<file path="config.mk">
export PLATFORM = asap7
export DESIGN_NAME = dmem_arbiter_flat
export DESIGN_NICKNAME = d
export VERILOG_FILES = /design/src/rtl/dmem_arbiter_if.sv /design/src/rtl/dmem_arbiter.sv /design/src/flat_wrapper.sv
export SDC_FILE = /design/constraint.sdc
export NUM_CORES = 1
export LEC_CHECK = 0
export BUFFER_PORTS_ARGS = -buffer_cell BUFx4_ASAP7_75t_R
export CAP_MARGIN = 20
export CELL_PAD_IN_SITES_DETAIL_PLACEMENT = 0
export CELL_PAD_IN_SITES_GLOBAL_PLACEMENT = 2
export CORE_MARGIN = 0.75
export CORE_UTILIZATION = 29
export CORNER = WC
export DETAILED_ROUTE_END_ITERATION = 7
export PLACE_DENSITY_LB_ADDON = 0.1
export SETUP_SLACK_MARGIN = 40.0
export SYNTH_ARGS = -nofsm -noshare
export SYNTH_HDL_FRONTEND = slang
export SYNTH_SLANG_ARGS = --single-unit
export TNS_END_PERCENT = 100
</file>
<file path="constraint.sdc">
# times in ps, capacitances in fF
create_clock -name clk -period 426 [get_ports clk]
set_input_delay 85.2 -clock clk [delete_from_list [all_inputs] [get_ports clk]]
set_output_delay 85.2 -clock clk [all_outputs]
set_load 2 [all_outputs]
</file>
<file path="src/rtl/dmem_arbiter_if.sv">
`default_nettype none
// ============================================================================
//  Module   : dmem_arbiter_if
//  Brief    : Request/response bundle for the two arbiter ports plus the
//             single-port data memory side.
//  Revision : 1.0  initial release
// ============================================================================
interface dmem_arbiter_if #(
    parameter int AW = 19,
    parameter int DW = 19
);
    logic          m0_valid;
    logic          m0_ready;
    logic          m0_we;
    logic [AW-1:0] m0_addr;
    logic [DW-1:0] m0_wdata;
    logic          m0_rvalid;
    logic [DW-1:0] m0_rdata;
    logic          m0_err;

    logic          m1_valid;
    logic          m1_ready;
    logic          m1_we;
    logic [AW-1:0] m1_addr;
    logic [DW-1:0] m1_wdata;
    logic          m1_lock;
    logic          m1_rvalid;
    logic [DW-1:0] m1_rdata;
    logic          m1_err;

    logic          mem_we;
    logic [AW-1:0] mem_addr;
    logic [DW-1:0] mem_wdata;
    logic [DW-1:0] mem_rdata;

    // Arbiter side
    modport slave (
        input  m0_valid, m0_we, m0_addr, m0_wdata,
        output m0_ready, m0_rvalid, m0_rdata, m0_err,
        input  m1_valid, m1_we, m1_addr, m1_wdata, m1_lock,
        output m1_ready, m1_rvalid, m1_rdata, m1_err,
        output mem_we, mem_addr, mem_wdata,
        input  mem_rdata
    );

    // Requestor / memory-model side
    modport master (
        output m0_valid, m0_we, m0_addr, m0_wdata,
        input  m0_ready, m0_rvalid, m0_rdata, m0_err,
        output m1_valid, m1_we, m1_addr, m1_wdata, m1_lock,
        input  m1_ready, m1_rvalid, m1_rdata, m1_err,
        input  mem_we, mem_addr, mem_wdata,
        output mem_rdata
    );
endinterface
`default_nettype wire

</file>
<file path="src/rtl/dmem_arbiter.sv">
`default_nettype none
// ============================================================================
//  Module   : dmem_arbiter
//  Brief    : Round-robin two-port arbiter with bounded m1 burst lock in
//             front of a single-port data memory; fixed one-cycle response.
//  Revision : 1.0  initial release
// ============================================================================
module dmem_arbiter #(
    parameter int AW       = 19,
    parameter int DW       = 19,
    parameter int DEPTH    = 1025,
    parameter int MAX_LOCK = 8
) (
    input  logic          clk,
    input  logic          rst,
    dmem_arbiter_if.slave bus
);
    localparam int            CW         = $clog2(MAX_LOCK + 1);
    localparam logic [AW-1:0] C_DEPTH    = AW'(DEPTH);
    localparam logic [CW-1:0] C_MAX_LOCK = CW'(MAX_LOCK);
    localparam logic [CW-1:0] C_ONE      = CW'(1);

    typedef enum logic [0:0] {
        ST_ARB    = 1'b0,
        ST_LOCKED = 1'b1
    } state_e;

    state_e        state_q, state_d;
    logic [CW-1:0] lock_cnt_q, lock_cnt_d;
    logic          last_grant_q, last_grant_d;   // 0 = m0, 1 = m1
    logic          gnt0, gnt1, lock_hold;

    // Grant FSM: next state and ready decisions
    always_comb begin
        state_d      = state_q;
        lock_cnt_d   = lock_cnt_q;
        last_grant_d = last_grant_q;
        gnt0         = 1'b0;
        gnt1         = 1'b0;
        lock_hold    = (state_q == ST_LOCKED) && bus.m1_valid && bus.m1_lock &&
                       !((lock_cnt_q >= C_MAX_LOCK) && bus.m0_valid);
        if (!rst) begin
            if (lock_hold) begin
                gnt1 = 1'b1;
                if (lock_cnt_q != C_MAX_LOCK) begin
                    lock_cnt_d = lock_cnt_q + C_ONE;
                end
            end else begin
                // Plain round-robin; on a bound-triggered release last_grant is m1,
                // so a waiting m0 takes exactly this beat.
                if (bus.m0_valid && (!bus.m1_valid || last_grant_q)) begin
                    gnt0 = 1'b1;
                end else if (bus.m1_valid) begin
                    gnt1 = 1'b1;
                end
                state_d    = ST_ARB;
                lock_cnt_d = '0;
                if (gnt1 && bus.m1_lock) begin
                    state_d    = ST_LOCKED;
                    lock_cnt_d = C_ONE;
                end
            end
            if (gnt0) begin
                last_grant_d = 1'b0;
            end else if (gnt1) begin
                last_grant_d = 1'b1;
            end
        end
    end

    always_ff @(posedge clk) begin
        if (rst) begin
            state_q      <= ST_ARB;
            lock_cnt_q   <= '0;
            last_grant_q <= 1'b1;
        end else begin
            state_q      <= state_d;
            lock_cnt_q   <= lock_cnt_d;
            last_grant_q <= last_grant_d;
        end
    end

    assign bus.m0_ready = gnt0;
    assign bus.m1_ready = gnt1;

    logic          accept;
    logic          req_we;
    logic [AW-1:0] req_addr;
    logic [DW-1:0] req_wdata;

    assign accept    = gnt0 | gnt1;
    assign req_we    = gnt1 ? bus.m1_we    : bus.m0_we;
    assign req_addr  = gnt1 ? bus.m1_addr  : bus.m0_addr;
    assign req_wdata = gnt1 ? bus.m1_wdata : bus.m0_wdata;

    logic          iss_valid_q, iss_port_q, iss_we_q, iss_err_q;
    logic [AW-1:0] iss_addr_q;
    logic [DW-1:0] iss_wdata_q;

    always_ff @(posedge clk) begin
        if (rst) begin
            iss_valid_q <= 1'b0;
            iss_port_q  <= 1'b0;
            iss_we_q    <= 1'b0;
            iss_err_q   <= 1'b0;
            iss_addr_q  <= '0;
            iss_wdata_q <= '0;
        end else begin
            iss_valid_q <= accept;
            if (accept) begin
                iss_port_q  <= gnt1;
                iss_we_q    <= req_we;
                iss_err_q   <= (req_addr >= C_DEPTH);
                iss_addr_q  <= req_addr;
                iss_wdata_q <= req_wdata;
            end
        end
    end

    // Out-of-range writes never strobe the memory
    assign bus.mem_we    = !rst && iss_valid_q && iss_we_q && !iss_err_q;
    assign bus.mem_addr  = rst ? '0 : iss_addr_q;
    assign bus.mem_wdata = rst ? '0 : iss_wdata_q;

    logic          rsp_valid_q, rsp_port_q, rsp_err_q;
    logic [DW-1:0] rsp_rdata_q;

    always_ff @(posedge clk) begin
        if (rst) begin
            rsp_valid_q <= 1'b0;
            rsp_port_q  <= 1'b0;
            rsp_err_q   <= 1'b0;
            rsp_rdata_q <= '0;
        end else begin
            rsp_valid_q <= iss_valid_q;
            rsp_port_q  <= iss_port_q;
            rsp_err_q   <= iss_valid_q && iss_err_q;
            rsp_rdata_q <= (iss_valid_q && !iss_we_q && !iss_err_q) ? bus.mem_rdata : '0;
        end
    end

    logic rv0, rv1;
    assign rv0 = !rst && rsp_valid_q && !rsp_port_q;
    assign rv1 = !rst && rsp_valid_q &&  rsp_port_q;

    assign bus.m0_rvalid = rv0;
    assign bus.m1_rvalid = rv1;
    assign bus.m0_err    = rv0 && rsp_err_q;
    assign bus.m1_err    = rv1 && rsp_err_q;
    assign bus.m0_rdata  = rv0 ? rsp_rdata_q : '0;
    assign bus.m1_rdata  = rv1 ? rsp_rdata_q : '0;
endmodule
`default_nettype wire

</file>
<file path="src/flat_wrapper.sv">
// flat-port wrapper written by rule: the top's interface ports become plain ports
module dmem_arbiter_flat 
#(
    parameter int AW       = 19,
    parameter int DW       = 19,
    parameter int DEPTH    = 1025,
    parameter int MAX_LOCK = 8
)
  (clk, rst, bus_m0_valid, bus_m0_we, bus_m0_addr, bus_m0_wdata, bus_m0_ready, bus_m0_rvalid, bus_m0_rdata, bus_m0_err, bus_m1_valid, bus_m1_we, bus_m1_addr, bus_m1_wdata, bus_m1_lock, bus_m1_ready, bus_m1_rvalid, bus_m1_rdata, bus_m1_err, bus_mem_we, bus_mem_addr, bus_mem_wdata, bus_mem_rdata);
  dmem_arbiter_if #(.AW(AW), .DW(DW)) bus_i ();
  input  logic clk;
  input  logic rst;
  input wire logic [$bits(bus_i.m0_valid)-1:0] bus_m0_valid;
  input wire logic [$bits(bus_i.m0_we)-1:0] bus_m0_we;
  input wire logic [$bits(bus_i.m0_addr)-1:0] bus_m0_addr;
  input wire logic [$bits(bus_i.m0_wdata)-1:0] bus_m0_wdata;
  output wire logic [$bits(bus_i.m0_ready)-1:0] bus_m0_ready;
  output wire logic [$bits(bus_i.m0_rvalid)-1:0] bus_m0_rvalid;
  output wire logic [$bits(bus_i.m0_rdata)-1:0] bus_m0_rdata;
  output wire logic [$bits(bus_i.m0_err)-1:0] bus_m0_err;
  input wire logic [$bits(bus_i.m1_valid)-1:0] bus_m1_valid;
  input wire logic [$bits(bus_i.m1_we)-1:0] bus_m1_we;
  input wire logic [$bits(bus_i.m1_addr)-1:0] bus_m1_addr;
  input wire logic [$bits(bus_i.m1_wdata)-1:0] bus_m1_wdata;
  input wire logic [$bits(bus_i.m1_lock)-1:0] bus_m1_lock;
  output wire logic [$bits(bus_i.m1_ready)-1:0] bus_m1_ready;
  output wire logic [$bits(bus_i.m1_rvalid)-1:0] bus_m1_rvalid;
  output wire logic [$bits(bus_i.m1_rdata)-1:0] bus_m1_rdata;
  output wire logic [$bits(bus_i.m1_err)-1:0] bus_m1_err;
  output wire logic [$bits(bus_i.mem_we)-1:0] bus_mem_we;
  output wire logic [$bits(bus_i.mem_addr)-1:0] bus_mem_addr;
  output wire logic [$bits(bus_i.mem_wdata)-1:0] bus_mem_wdata;
  input wire logic [$bits(bus_i.mem_rdata)-1:0] bus_mem_rdata;
  assign bus_i.m0_valid = bus_m0_valid;
  assign bus_i.m0_we = bus_m0_we;
  assign bus_i.m0_addr = bus_m0_addr;
  assign bus_i.m0_wdata = bus_m0_wdata;
  assign bus_m0_ready = bus_i.m0_ready;
  assign bus_m0_rvalid = bus_i.m0_rvalid;
  assign bus_m0_rdata = bus_i.m0_rdata;
  assign bus_m0_err = bus_i.m0_err;
  assign bus_i.m1_valid = bus_m1_valid;
  assign bus_i.m1_we = bus_m1_we;
  assign bus_i.m1_addr = bus_m1_addr;
  assign bus_i.m1_wdata = bus_m1_wdata;
  assign bus_i.m1_lock = bus_m1_lock;
  assign bus_m1_ready = bus_i.m1_ready;
  assign bus_m1_rvalid = bus_i.m1_rvalid;
  assign bus_m1_rdata = bus_i.m1_rdata;
  assign bus_m1_err = bus_i.m1_err;
  assign bus_mem_we = bus_i.mem_we;
  assign bus_mem_addr = bus_i.mem_addr;
  assign bus_mem_wdata = bus_i.mem_wdata;
  assign bus_i.mem_rdata = bus_mem_rdata;
  dmem_arbiter #(.AW(AW), .DW(DW), .DEPTH(DEPTH), .MAX_LOCK(MAX_LOCK)) u_core (.clk(clk), .rst(rst), .bus(bus_i));
endmodule
</file>
**After elaboration in Yosys (flattened, before gate mapping)**

Cells that the tools add are included.

- Register bits: 70
- Output and inout bits: 83

- Equal/unequal tests: 2
- Multiplexer cells: 24
- Bitwise logic cells: 2
- Reductions and logical operators: 26
- $add $sub $neg: 1
- Magnitude comparators: 2

Operators by type and width:

| operator | count |
|---|---|
| $mux 19 | 6 |
| $ge 19x11->1 const B | 1 |
| $logic_and 1x1->1 | 17 |
| $mux 1 | 16 |
| $mux 4 | 2 |
| $logic_not 1->1 | 6 |
| $add 4x1->4 const B | 1 |
| $ge 4x4->1 const B | 1 |
| $ne 4x4->1 const B | 1 |
| $ne 2x2->1 const B | 1 |
| $reduce_bool 2->1 | 1 |
| $reduce_or 2->1 | 1 |
| $logic_or 1x1->1 | 1 |
| $not 1->1 | 1 |
| $or 1x1->1 | 1 |

**Logic depth before layout (Yosys ltp)**

Gate-level depths: netlist of the first run.

- Depth after elaboration: 11
- Gate-level depth with buffers: 7
- Mapped depth without buffers: 6

**Least setup slack after synthesis of the first run**

Ideal clock, no wire load.

- Path kind: input to output
- Start point: in rst
- End point: out bus_m0_err
- Setup slack: 31.8 ps
- Stages: 5
- Required time: 340.8 ps
- Arrival: 309.0 ps
- Cell sequence: BUFx6f BUFx2 OR3x1 BUFx2 NOR2x1

- Word-level cells in the longest chain between the ends: 4

RTL lines:

| element | line | source |
|---|---|---|
| start, declared | flat_wrapper.sv:12 | `input logic rst;` |
| $logic_not 1->1 | - |  |
| $logic_and 1x1->1 (2 in series) | dmem_arbiter.sv:143 | `assign rv0 = !rst && rsp_valid_q && !rsp_port_q;` |
| $logic_and 1x1->1 | dmem_arbiter.sv:148 | `assign bus.m0_err = rv0 && rsp_err_q;` |
| end, declared | flat_wrapper.sv:20 | `output wire logic [$bits(bus_i.m0_err)-1:0] bus_m0_err;` |

No other way between the ends.

**Worst setup path after layout of the first run**

- Start point: reg u_core.last_grant_q
- End point: out bus_m0_ready

- Word-level cells in the longest chain between the ends: 6

RTL lines:

| element | line | source |
|---|---|---|
| start, declared | dmem_arbiter.sv:30 | `logic last_grant_q, last_grant_d;` |
| start signal, assigned | dmem_arbiter.sv:79 | `last_grant_q <= last_grant_d;` |
| $logic_or 1x1->1 | dmem_arbiter.sv:51 | `if (bus.m0_valid && (!bus.m1_valid \|\| last_grant_q)) begin` |
| $logic_and 1x1->1 | dmem_arbiter.sv:51 |  |
| $mux 1 | dmem_arbiter.sv:51 |  |
| $mux 1 | dmem_arbiter.sv:43 | `if (lock_hold) begin` |
| $mux 1 (2 in series) | dmem_arbiter.sv:42 | `if (!rst) begin` |
| end, declared | flat_wrapper.sv:17 | `output wire logic [$bits(bus_i.m0_ready)-1:0] bus_m0_ready;` |

No other way between the ends. The select of a mux whose other input is x is not followed.

==> results of run 1 <==
==> path summary, 6_finish.rpt <==
path	cells after the start	start	end	slack, ps
setup / recovery	5	u_core.last_grant_q	bus_m0_ready	-17
hold / removal	2	bus_mem_rdata[3]	u_core.rsp_rdata_q[3]	32
setup reg to reg	7	u_core.lock_cnt_q[3]	u_core.iss_we_q	52
hold reg to reg	1	u_core.iss_port_q	u_core.rsp_port_q	77
==> layout by cell type, fill, tap and decap left out, types with 3 or more instances in the layout <==
master,instances
BUFx4,150
DFFHQNx1,70
NOR2x1,64
AO21x1,63
OA211x2,61
BUFx6f,37
INVx1,24
OA21x2,22
BUFx4f,22
AND2x2,21
NAND2x1,21
NOR2x2,16
BUFx2,15
INVx2,7
AO211x2,7
OR3x1,7
OR4x1,6
AND3x1,5
BUFx3,4
BUFx5,3
==> critical path: stages, from the launching register on <==
cell and delay [ps]:
DFFHQNx1 95, AND2x2 43, OR2x2 38, OR3x1 45, INVx1 19, BUFx6f 27
==> final cells by class <==
class	count	area, um2
clock buffers	15	1.94
clock inverters	1	0.0729
fillers	1032	109
inverters	32	1.53
multi-input cells	308	31.7
flip-flops and latches	70	20.4
well taps	102	2.97
repair buffers	218	23.8
==> through the flow <==
stage	util	instances
floorplan	-	453
global placement	0.404	721
detailed placement	0.404	721
CTS	0.422	742
global route	0.431	746
finish	0.431	746
==> cell families after synthesis <==
group | after synthesis | share of synthesized area
buffers and inverters | 75 | 0.0901
AOI/OAI and AO/OA | 159 | 0.308
DFF | 70 | 0.363
xor gates and xnor gates | 2 | 0.00571
and+or+nand+nor | 147 | 0.233
==> flip-flops by register name (all words and copies together), names as in the netlist, 4 cells and up <==
signal,flops
u_core.lock_cnt_q,4
u_core.rsp_rdata_q,19
u_core.iss_addr_q,19
u_core.iss_wdata_q,19
==> power by group <==
part | switching (uW) | leakage [uW] | total (uW) | internal (uW)
clock | 54.5 | 0.0357 | 121 | 66.7
combinational | 37.1 | 1.07 | 91.8 | 53.6
sequential | 5.98 | 0.194 | 173 | 167
total | 97.6 | 1.29 | 386 | 287
==> layer usage <==
metal	routed length [um]	up-vias
M2	598	2439
M1	-	1923
M6	0	0
M3	713	293
M4	109	106
M7	0	-
M5	90	0
==> repair_timing <==
| action | CTS | global route |
|---|---|---|
| resized for setup | 58 | 38 |
| setup buffers | 4 | 3 |
| hold endpoints to repair | 0 | 0 |
| endpoints found under the setup margin | 46 | 53 |
| gates cloned | 1 | 1 |
| pin swaps | 3 | 1 |
==> results.toml, run 1 <==
[route]
vias = 4761
drtIter0Drc = 105
vias_per_cell = 6.38
wl_per_cell_um = 2.03
drtPass1Iterations = 4
totalWireLength_um = 1510
ant_nets = 0
drcViolationCount = 0

[sta]
period_needed_ps = 443
rsz0062_at_grt = "true"
finalCritPeriodShare = 1.04
max_freq_mhz = 2260
clock_skew_ps = 5.62
hold_violations = 0
maxSlewHeadroom = 0.654
slew_violations = 0
layout_setup_ws_ps = -17.1
fin_setup_tns_ps = -276
hold-worst-slack_ps = 32.3
worst_pin_slew_ps = 111
final-setup-viol-count = 43

[run_status]
outcome = "finished with violations"
violations = "setup timing"

[global_routing]
gr-usage-all-layers = 0.0774
top_usage_layer = "M2"
grt_max_degree = 33
m2_usage = 0.164
overflow = 0
grt_pass1_wl_um = 2350
grt_pass1_vias = 4743
m3_usage = 0.150
grtUsagem4 = 0.0277

[die]
ios = 185
rows = 51
start_util = 0.294
dieWidth_um = 15.4
core_region_area_um2 = 191
die_y_um = 15.4
die_area_um2 = 238

[critical_path]
crit_type = "reg2out"
cp.arrival_ps = 358
path_max_fanout = 3
setup.worst_path.start_class = "flip-flop"
crit_path_end_kind = "output port"
cp.required_ps = 341

[clock_network]
postCtsHoldBufs = 0
clock_latency_ps = 91
htreeDepth = 3
path_clk_slew_ps = 35
cts.sinks = 70
cts_buffers = 9
cts_buffer_depth = 2
cts-root-buf = "BUFx4"
cts_tree = "done"

[synth]
ys_warn_count = 1
synth_nets = 555
synth_area_um2 = 56.2
synth_common_cells = "80 x NOR2x1, 70 x DFFHQNx1, 64 x AO21x1"
ys_types = 27
netlist.top_cell.by_area = "DFFHQNx1"
synth_seq_area_share = 0.363
ys_ff_latch = 70
synth_most_common_cell = "NOR2x1"
netlist.area_leader.share = 0.363
ys_async_sr_fraction = 0
synthTopCellsByArea = "DFFHQNx1 36%, OA211x2 13%, NOR2x1 12%, AO21x1 10%, BUFx2 4.2%"
syn-instance-count = 453
synthFlopType = "DFFHQNx1"
syn_area_per_cell_um2 = 0.124

[layout]
syn_to_final_growth_pct = 46.6
antenna_cells = 0
nNetsFinal = 741
fin_area_um2 = 82.3
drive_gt1_frac = 0.585

[pwr]
ir_drop_mv = 1.53
total_power_uw = 386
leakage_uw = 1.29
power_density_nw_per_um2 = 4690

[flow_run]
maxCapViolCount = 0

[placement]
dpl.hpwl_um = 1140
postPlaceCellArea_um2 = 77.2
place_ws_ps = 30.2
io_buffers = 184
globalplace.congestion = 0.537

[worst_hold_path]
min_path_type = "in2reg"
No activity file was read; power rests on OpenSTA's default activity.
==> run 2: changes to the inputs <==
--- a/config.mk
+++ b/config.mk
@@ -5,14 +5,14 @@
 export SDC_FILE = /design/constraint.sdc
 export NUM_CORES = 1
 export LEC_CHECK = 0
-export BUFFER_PORTS_ARGS = -buffer_cell BUFx4_ASAP7_75t_R
 export CAP_MARGIN = 20
 export CELL_PAD_IN_SITES_DETAIL_PLACEMENT = 0
 export CELL_PAD_IN_SITES_GLOBAL_PLACEMENT = 2
 export CORE_MARGIN = 0.75
-export CORE_UTILIZATION = 29
+export CORE_UTILIZATION = 33
 export CORNER = WC
 export DETAILED_ROUTE_END_ITERATION = 7
+export DONT_BUFFER_PORTS = 1
 export PLACE_DENSITY_LB_ADDON = 0.1
 export SETUP_SLACK_MARGIN = 40.0
 export SYNTH_ARGS = -nofsm -noshare
==> results.toml, run 2 (synthesis gave the netlist of run 1 again) <==
[placement]
postPlaceCellArea_um2 = 56.6
io_buffers = 0
dpl.hpwl_um = 959
dpl.cell_count = 519
globalplace.congestion = 0.561

[sta]
period_needed_ps = 419
clock_skew_ps = 5.07
final-setup-viol-count = 0
finalCritPeriodShare = 0.984
worst_pin_slew_ps = 180
maxSlewHeadroom = 0.438
rsz0062_at_grt = "true"
hold_violations = 0
max_freq_mhz = 2390
slew_violations = 0

[pwr]
power_density_nw_per_um2 = 5630
ir_drop_mv = 1.74
total_power_uw = 353
leakage_uw = 0.751

[global_routing]
grt_max_degree = 71
grt_pass1_vias = 3875
gr-usage-all-layers = 0.0811
overflow = 0
grt_pass1_wl_um = 2100

[route]
vias_per_cell = 7.17
ant_nets = 0
wl_per_cell_um = 2.53
vias = 4025
drtPass1Iterations = 4
drtIter0Drc = 68
drcViolationCount = 0
totalWireLength_um = 1420

[clock_network]
cts-root-buf = "BUFx4"
cts_tree = "done"
cts_buffer_depth = 2
clock_latency_ps = 91
htreeDepth = 3
cts.sinks = 70
cts_buffers = 9
path_clk_slew_ps = 36

[die]
core_region_area_um2 = 169
die_area_um2 = 212
start_util = 0.333
ios = 185
dieWidth_um = 14.5
rows = 48
die_y_um = 14.5

[critical_path]
crit_type = "reg2out"
path_max_fanout = 21
setup.worst_path.start_class = "flip-flop"
cp.required_ps = 341
cp.arrival_ps = 334
crit_path_end_kind = "output port"
r2r_cells = 7

[layout]
syn_to_final_growth_pct = 11.6
postLayoutCoreUtil = 0.372
drive_gt1_frac = 0.449
antenna_cells = 0
mostFrequentLayoutCell = "DFFHQNx1"
stdcell_count = 561
fin_area_um2 = 62.7
reg_top3 = "u_core.iss_addr_q: 19 flops, u_core.iss_wdata_q: 19 flops, u_core.rsp_rdata_q: 19 flops"
nNetsFinal = 562
mostFrequentLayoutCells = "70 x DFFHQNx1, 62 x AO21x1, 61 x OA211x2"

[worst_hold_path]
min_delay_path_depth = 2
min_path_type = "in2reg"

[flow_run]
maxCapViolCount = 0

[run_status]
outcome = "finished, final reports clean"
==> run 2: changes by cell type in the layout (fill, tap and decap cells not counted), sizes merged <==
cell / delta
BUF: -179
==> run 2: layout make-up <==
cell class                      count  area (um2)
Fill cell                         792         106
Multi-Input combinational cell    308        32.2
Sequential cell                    70        20.4
Timing Repair Buffer               39        3.69
Tap cell                           96        2.80
Clock buffer                       15        1.94
Inverter                           32        1.57
Clock inverter                      1      0.0729
==> run 2: path summary, 6_finish.rpt <==
| check | start | endpoint | slack (ps) |
|---|---|---|---|
| max | u_core.rsp_port_q | bus_m0_rdata[14] | 7 |
| min | bus_mem_rdata[12] | u_core.rsp_rdata_q[12] | 20 |
| max reg2reg | u_core.lock_cnt_q[3] | u_core.iss_we_q | 50 |
| min reg2reg | u_core.iss_port_q | u_core.rsp_port_q | 72 |
==> run 2: repair_timing <==
| action | in CTS | in global routing |
|---|---|---|
| hold buffers | 20 | 0 |
| pin swaps | 3 | 0 |
| endpoints found under the hold margin | 22 | 0 |
| setup endpoints to repair | 44 | 54 |
| resized for setup | 37 | 19 |
| gates cloned | 3 | 0 |
| setup buffers | 3 | 0 |
==> run 2: metal layers <==
| metal | part of all wire | vias to the layer above | wire length, um | track usage |
|---|---|---|---|---|
| M6 | 0 | 0 | 0 | 0 |
| M1 | - | 1565 | - | - |
| M3 | 0.42 | 305 | 600 | 0.146 |
| M5 | 0.096 | 0 | 136 | 0.0486 |
| M2 | 0.36 | 2049 | 515 | 0.166 |
| M7 | 0 | - | 0 | 0 |
| M4 | 0.12 | 106 | 167 | 0.0398 |
==> run 2: power by group <==
part	total [uW]	switching (uW)	leakage, uW	internal, uW
registers	173	6.08	0.194	167
clock network	122	55.4	0.0357	66.7
logic	57.7	28.4	0.522	28.8
total	353	89.9	0.751	262
==> run 2: through the flow <==
stage / hold slack (ps) / setup TNS, ps / setup WS, ps
after floorplan: 74.1 / 0 / 31.8
after global placement: 75.6 / 0 / 55.2
after detailed placement: 76.6 / 0 / 50.1
after CTS: 14.7 / 0 / 7.64
after global routing: 11.5 / -82.8 / -7.20
final: 19.8 / 0 / 6.78
==> run 2: critical path, stage by stage, from the launching register on <==
cell      delay (ps)
DFFHQNx1          86
INVx1             16
OR3x1             48
BUFx10            50
NOR2x1            35
==> run 3: changes to the inputs <==
--- a/config.mk
+++ b/config.mk
@@ -9,7 +9,7 @@
 export CELL_PAD_IN_SITES_DETAIL_PLACEMENT = 0
 export CELL_PAD_IN_SITES_GLOBAL_PLACEMENT = 2
 export CORE_MARGIN = 0.75
-export CORE_UTILIZATION = 33
+export CORE_UTILIZATION = 37
 export CORNER = WC
 export DETAILED_ROUTE_END_ITERATION = 7
 export DONT_BUFFER_PORTS = 1
==> results.toml, run 3 (synthesis gave the netlist of run 1 again) <==
[sta]
rsz0062_at_grt = "true"
fin_setup_tns_ps = 0
worst_pin_slew_ps = 188
period_needed_ps = 426
max_freq_mhz = 2350
clock_skew_ps = 5.49
finalCritPeriodShare = 0.999
final-setup-viol-count = 0
hold_violations = 0
hold-worst-slack_ps = 14.6
maxSlewHeadroom = 0.412
slew_violations = 0

[global_routing]
grtUsagem4 = 0.0468
grt_pass1_wl_um = 2080
top_usage_layer = "M2"
gr-usage-all-layers = 0.0873
m3_usage = 0.156
m2_usage = 0.182
grt_max_degree = 72
overflow = 0
grt_pass1_vias = 3699

[route]
vias = 4162
vias_per_cell = 7.51
ant_nets = 0
drcViolationCount = 0
drtPass1Iterations = 4
wl_per_cell_um = 2.54
totalWireLength_um = 1410
drtIter0Drc = 62

[critical_path]
cp.required_ps = 341
path_max_fanout = 5
crit_family = "simple AND/OR/NAND/NOR gates"
worst-path-buf-inv = 2
crit_chain = "OR3x2, BUFx3, BUFx12f, NOR2x2"
crit_path_end_kind = "output port"
setup.worst_path.start_class = "flip-flop"
cp.arrival_ps = 340
max_stage_delay_ps = 87
crit_type = "reg2out"
slowest_stage = "DFFHQNx1"

[die]
start_util = 0.375
die_area_um2 = 191
rows = 45
core_region_area_um2 = 150
die_y_um = 13.8
dieWidth_um = 13.8
ios = 185

[placement]
globalplace.congestion = 0.547
dpl.cell_count = 513
io_buffers = 0
postPlaceCellArea_um2 = 56.5
dpl.hpwl_um = 936

[pwr]
power_density_nw_per_um2 = 5470
ir_drop_mv = 1.27
leakage_uw = 0.761

[layout]
mostFrequentLayoutCell = "DFFHQNx1"
syn_to_final_growth_pct = 12.1
fin_area_um2 = 63.0
nNetsFinal = 562
register_area_um2 = 20.4
postLayoutCoreUtil = 0.421
reg_top3 = "u_core.iss_addr_q: 19 flops, u_core.iss_wdata_q: 19 flops, u_core.rsp_rdata_q: 19 flops"
antenna_cells = 0
multi_input_area_um2 = 32.7
fillers = 699
drive_gt1_frac = 0.468
mostFrequentLayoutCells = "70 x DFFHQNx1, 62 x AO21x1, 61 x OA211x2"
stdcell_count = 554

[flow_run]
maxCapViolCount = 0

[clock_network]
cts_buffers = 9
path_clk_slew_ps = 33
cts_buffer_depth = 2
htreeDepth = 3
cts-root-buf = "BUFx4"
cts_tree = "done"
cts.sinks = 70
clock_latency_ps = 91

[worst_hold_path]
min_path_type = "in2reg"

[run_status]
outcome = "finished, final reports clean"
==> run 3: cell count changes in the layout (fill, tap and decap cells not counted), sizes merged <==
| cell | previous run | this run |
|---|---|---|
| BUF | 54 | 53 |
==> run 3: routing by layer <==
| metal | wire length, um | vias up | part of all wire |
|---|---|---|---|
| M3 | 606 | 350 | 0.43 |
| M4 | 171 | 123 | 0.12 |
| M2 | 509 | 2125 | 0.36 |
| M1 | - | 1564 | - |
| M5 | 121 | 0 | 0.086 |
| M7 | 0 | - | 0 |
| M6 | 0 | 0 | 0 |
==> run 3: repair_timing <==
action / 4_1_cts / 5_1_grt
hold buffers: 20 / 0
gates cloned: 3 / 1
pin swaps: 1 / 2
endpoints found under the setup margin: 44 / 46
setup buffers: 0 / 2
endpoints found under the hold margin: 21 / 0
resized for setup: 59 / 5
==> run 3: stage by stage <==
stage               setup slack (ps)  power (uW)
floorplan                       31.8         232
global placement                50.9         232
detailed placement              46.4         232
CTS                           -0.348         347
global route                   -13.5         356
finish                         0.443         344
==> run 3: cell type report <==
cell class	count	share of cell area
Timing Repair Buffer	39	0.0604
Inverter	32	0.0252
Clock buffer	14	0.0273
Tap cell	90	0.0417
Clock inverter	1	0.00162
Sequential cell	70	0.324
Multi-Input combinational cell	308	0.520
==> run 3: power breakdown <==
group,switching [uW],internal [uW]
clock network,53.8,59.0
registers,6.33,167
logic,28.8,28.9
total,88.9,255
==> run 3: final timing paths <==
| check | startpoint | end | slack, ps | cells past startpoint |
|---|---|---|---|---|
| worst min-delay path | rst | u_core.rsp_err_q | 15 | 2 |
| worst max-delay path | u_core.rsp_port_q | bus_m1_rdata[1] | 0.4 | 4 |
| worst max register to register | u_core.last_grant_q | u_core.iss_err_q | 52 | 6 |
| worst min register to register | u_core.iss_port_q | u_core.rsp_port_q | 72 | 1 |
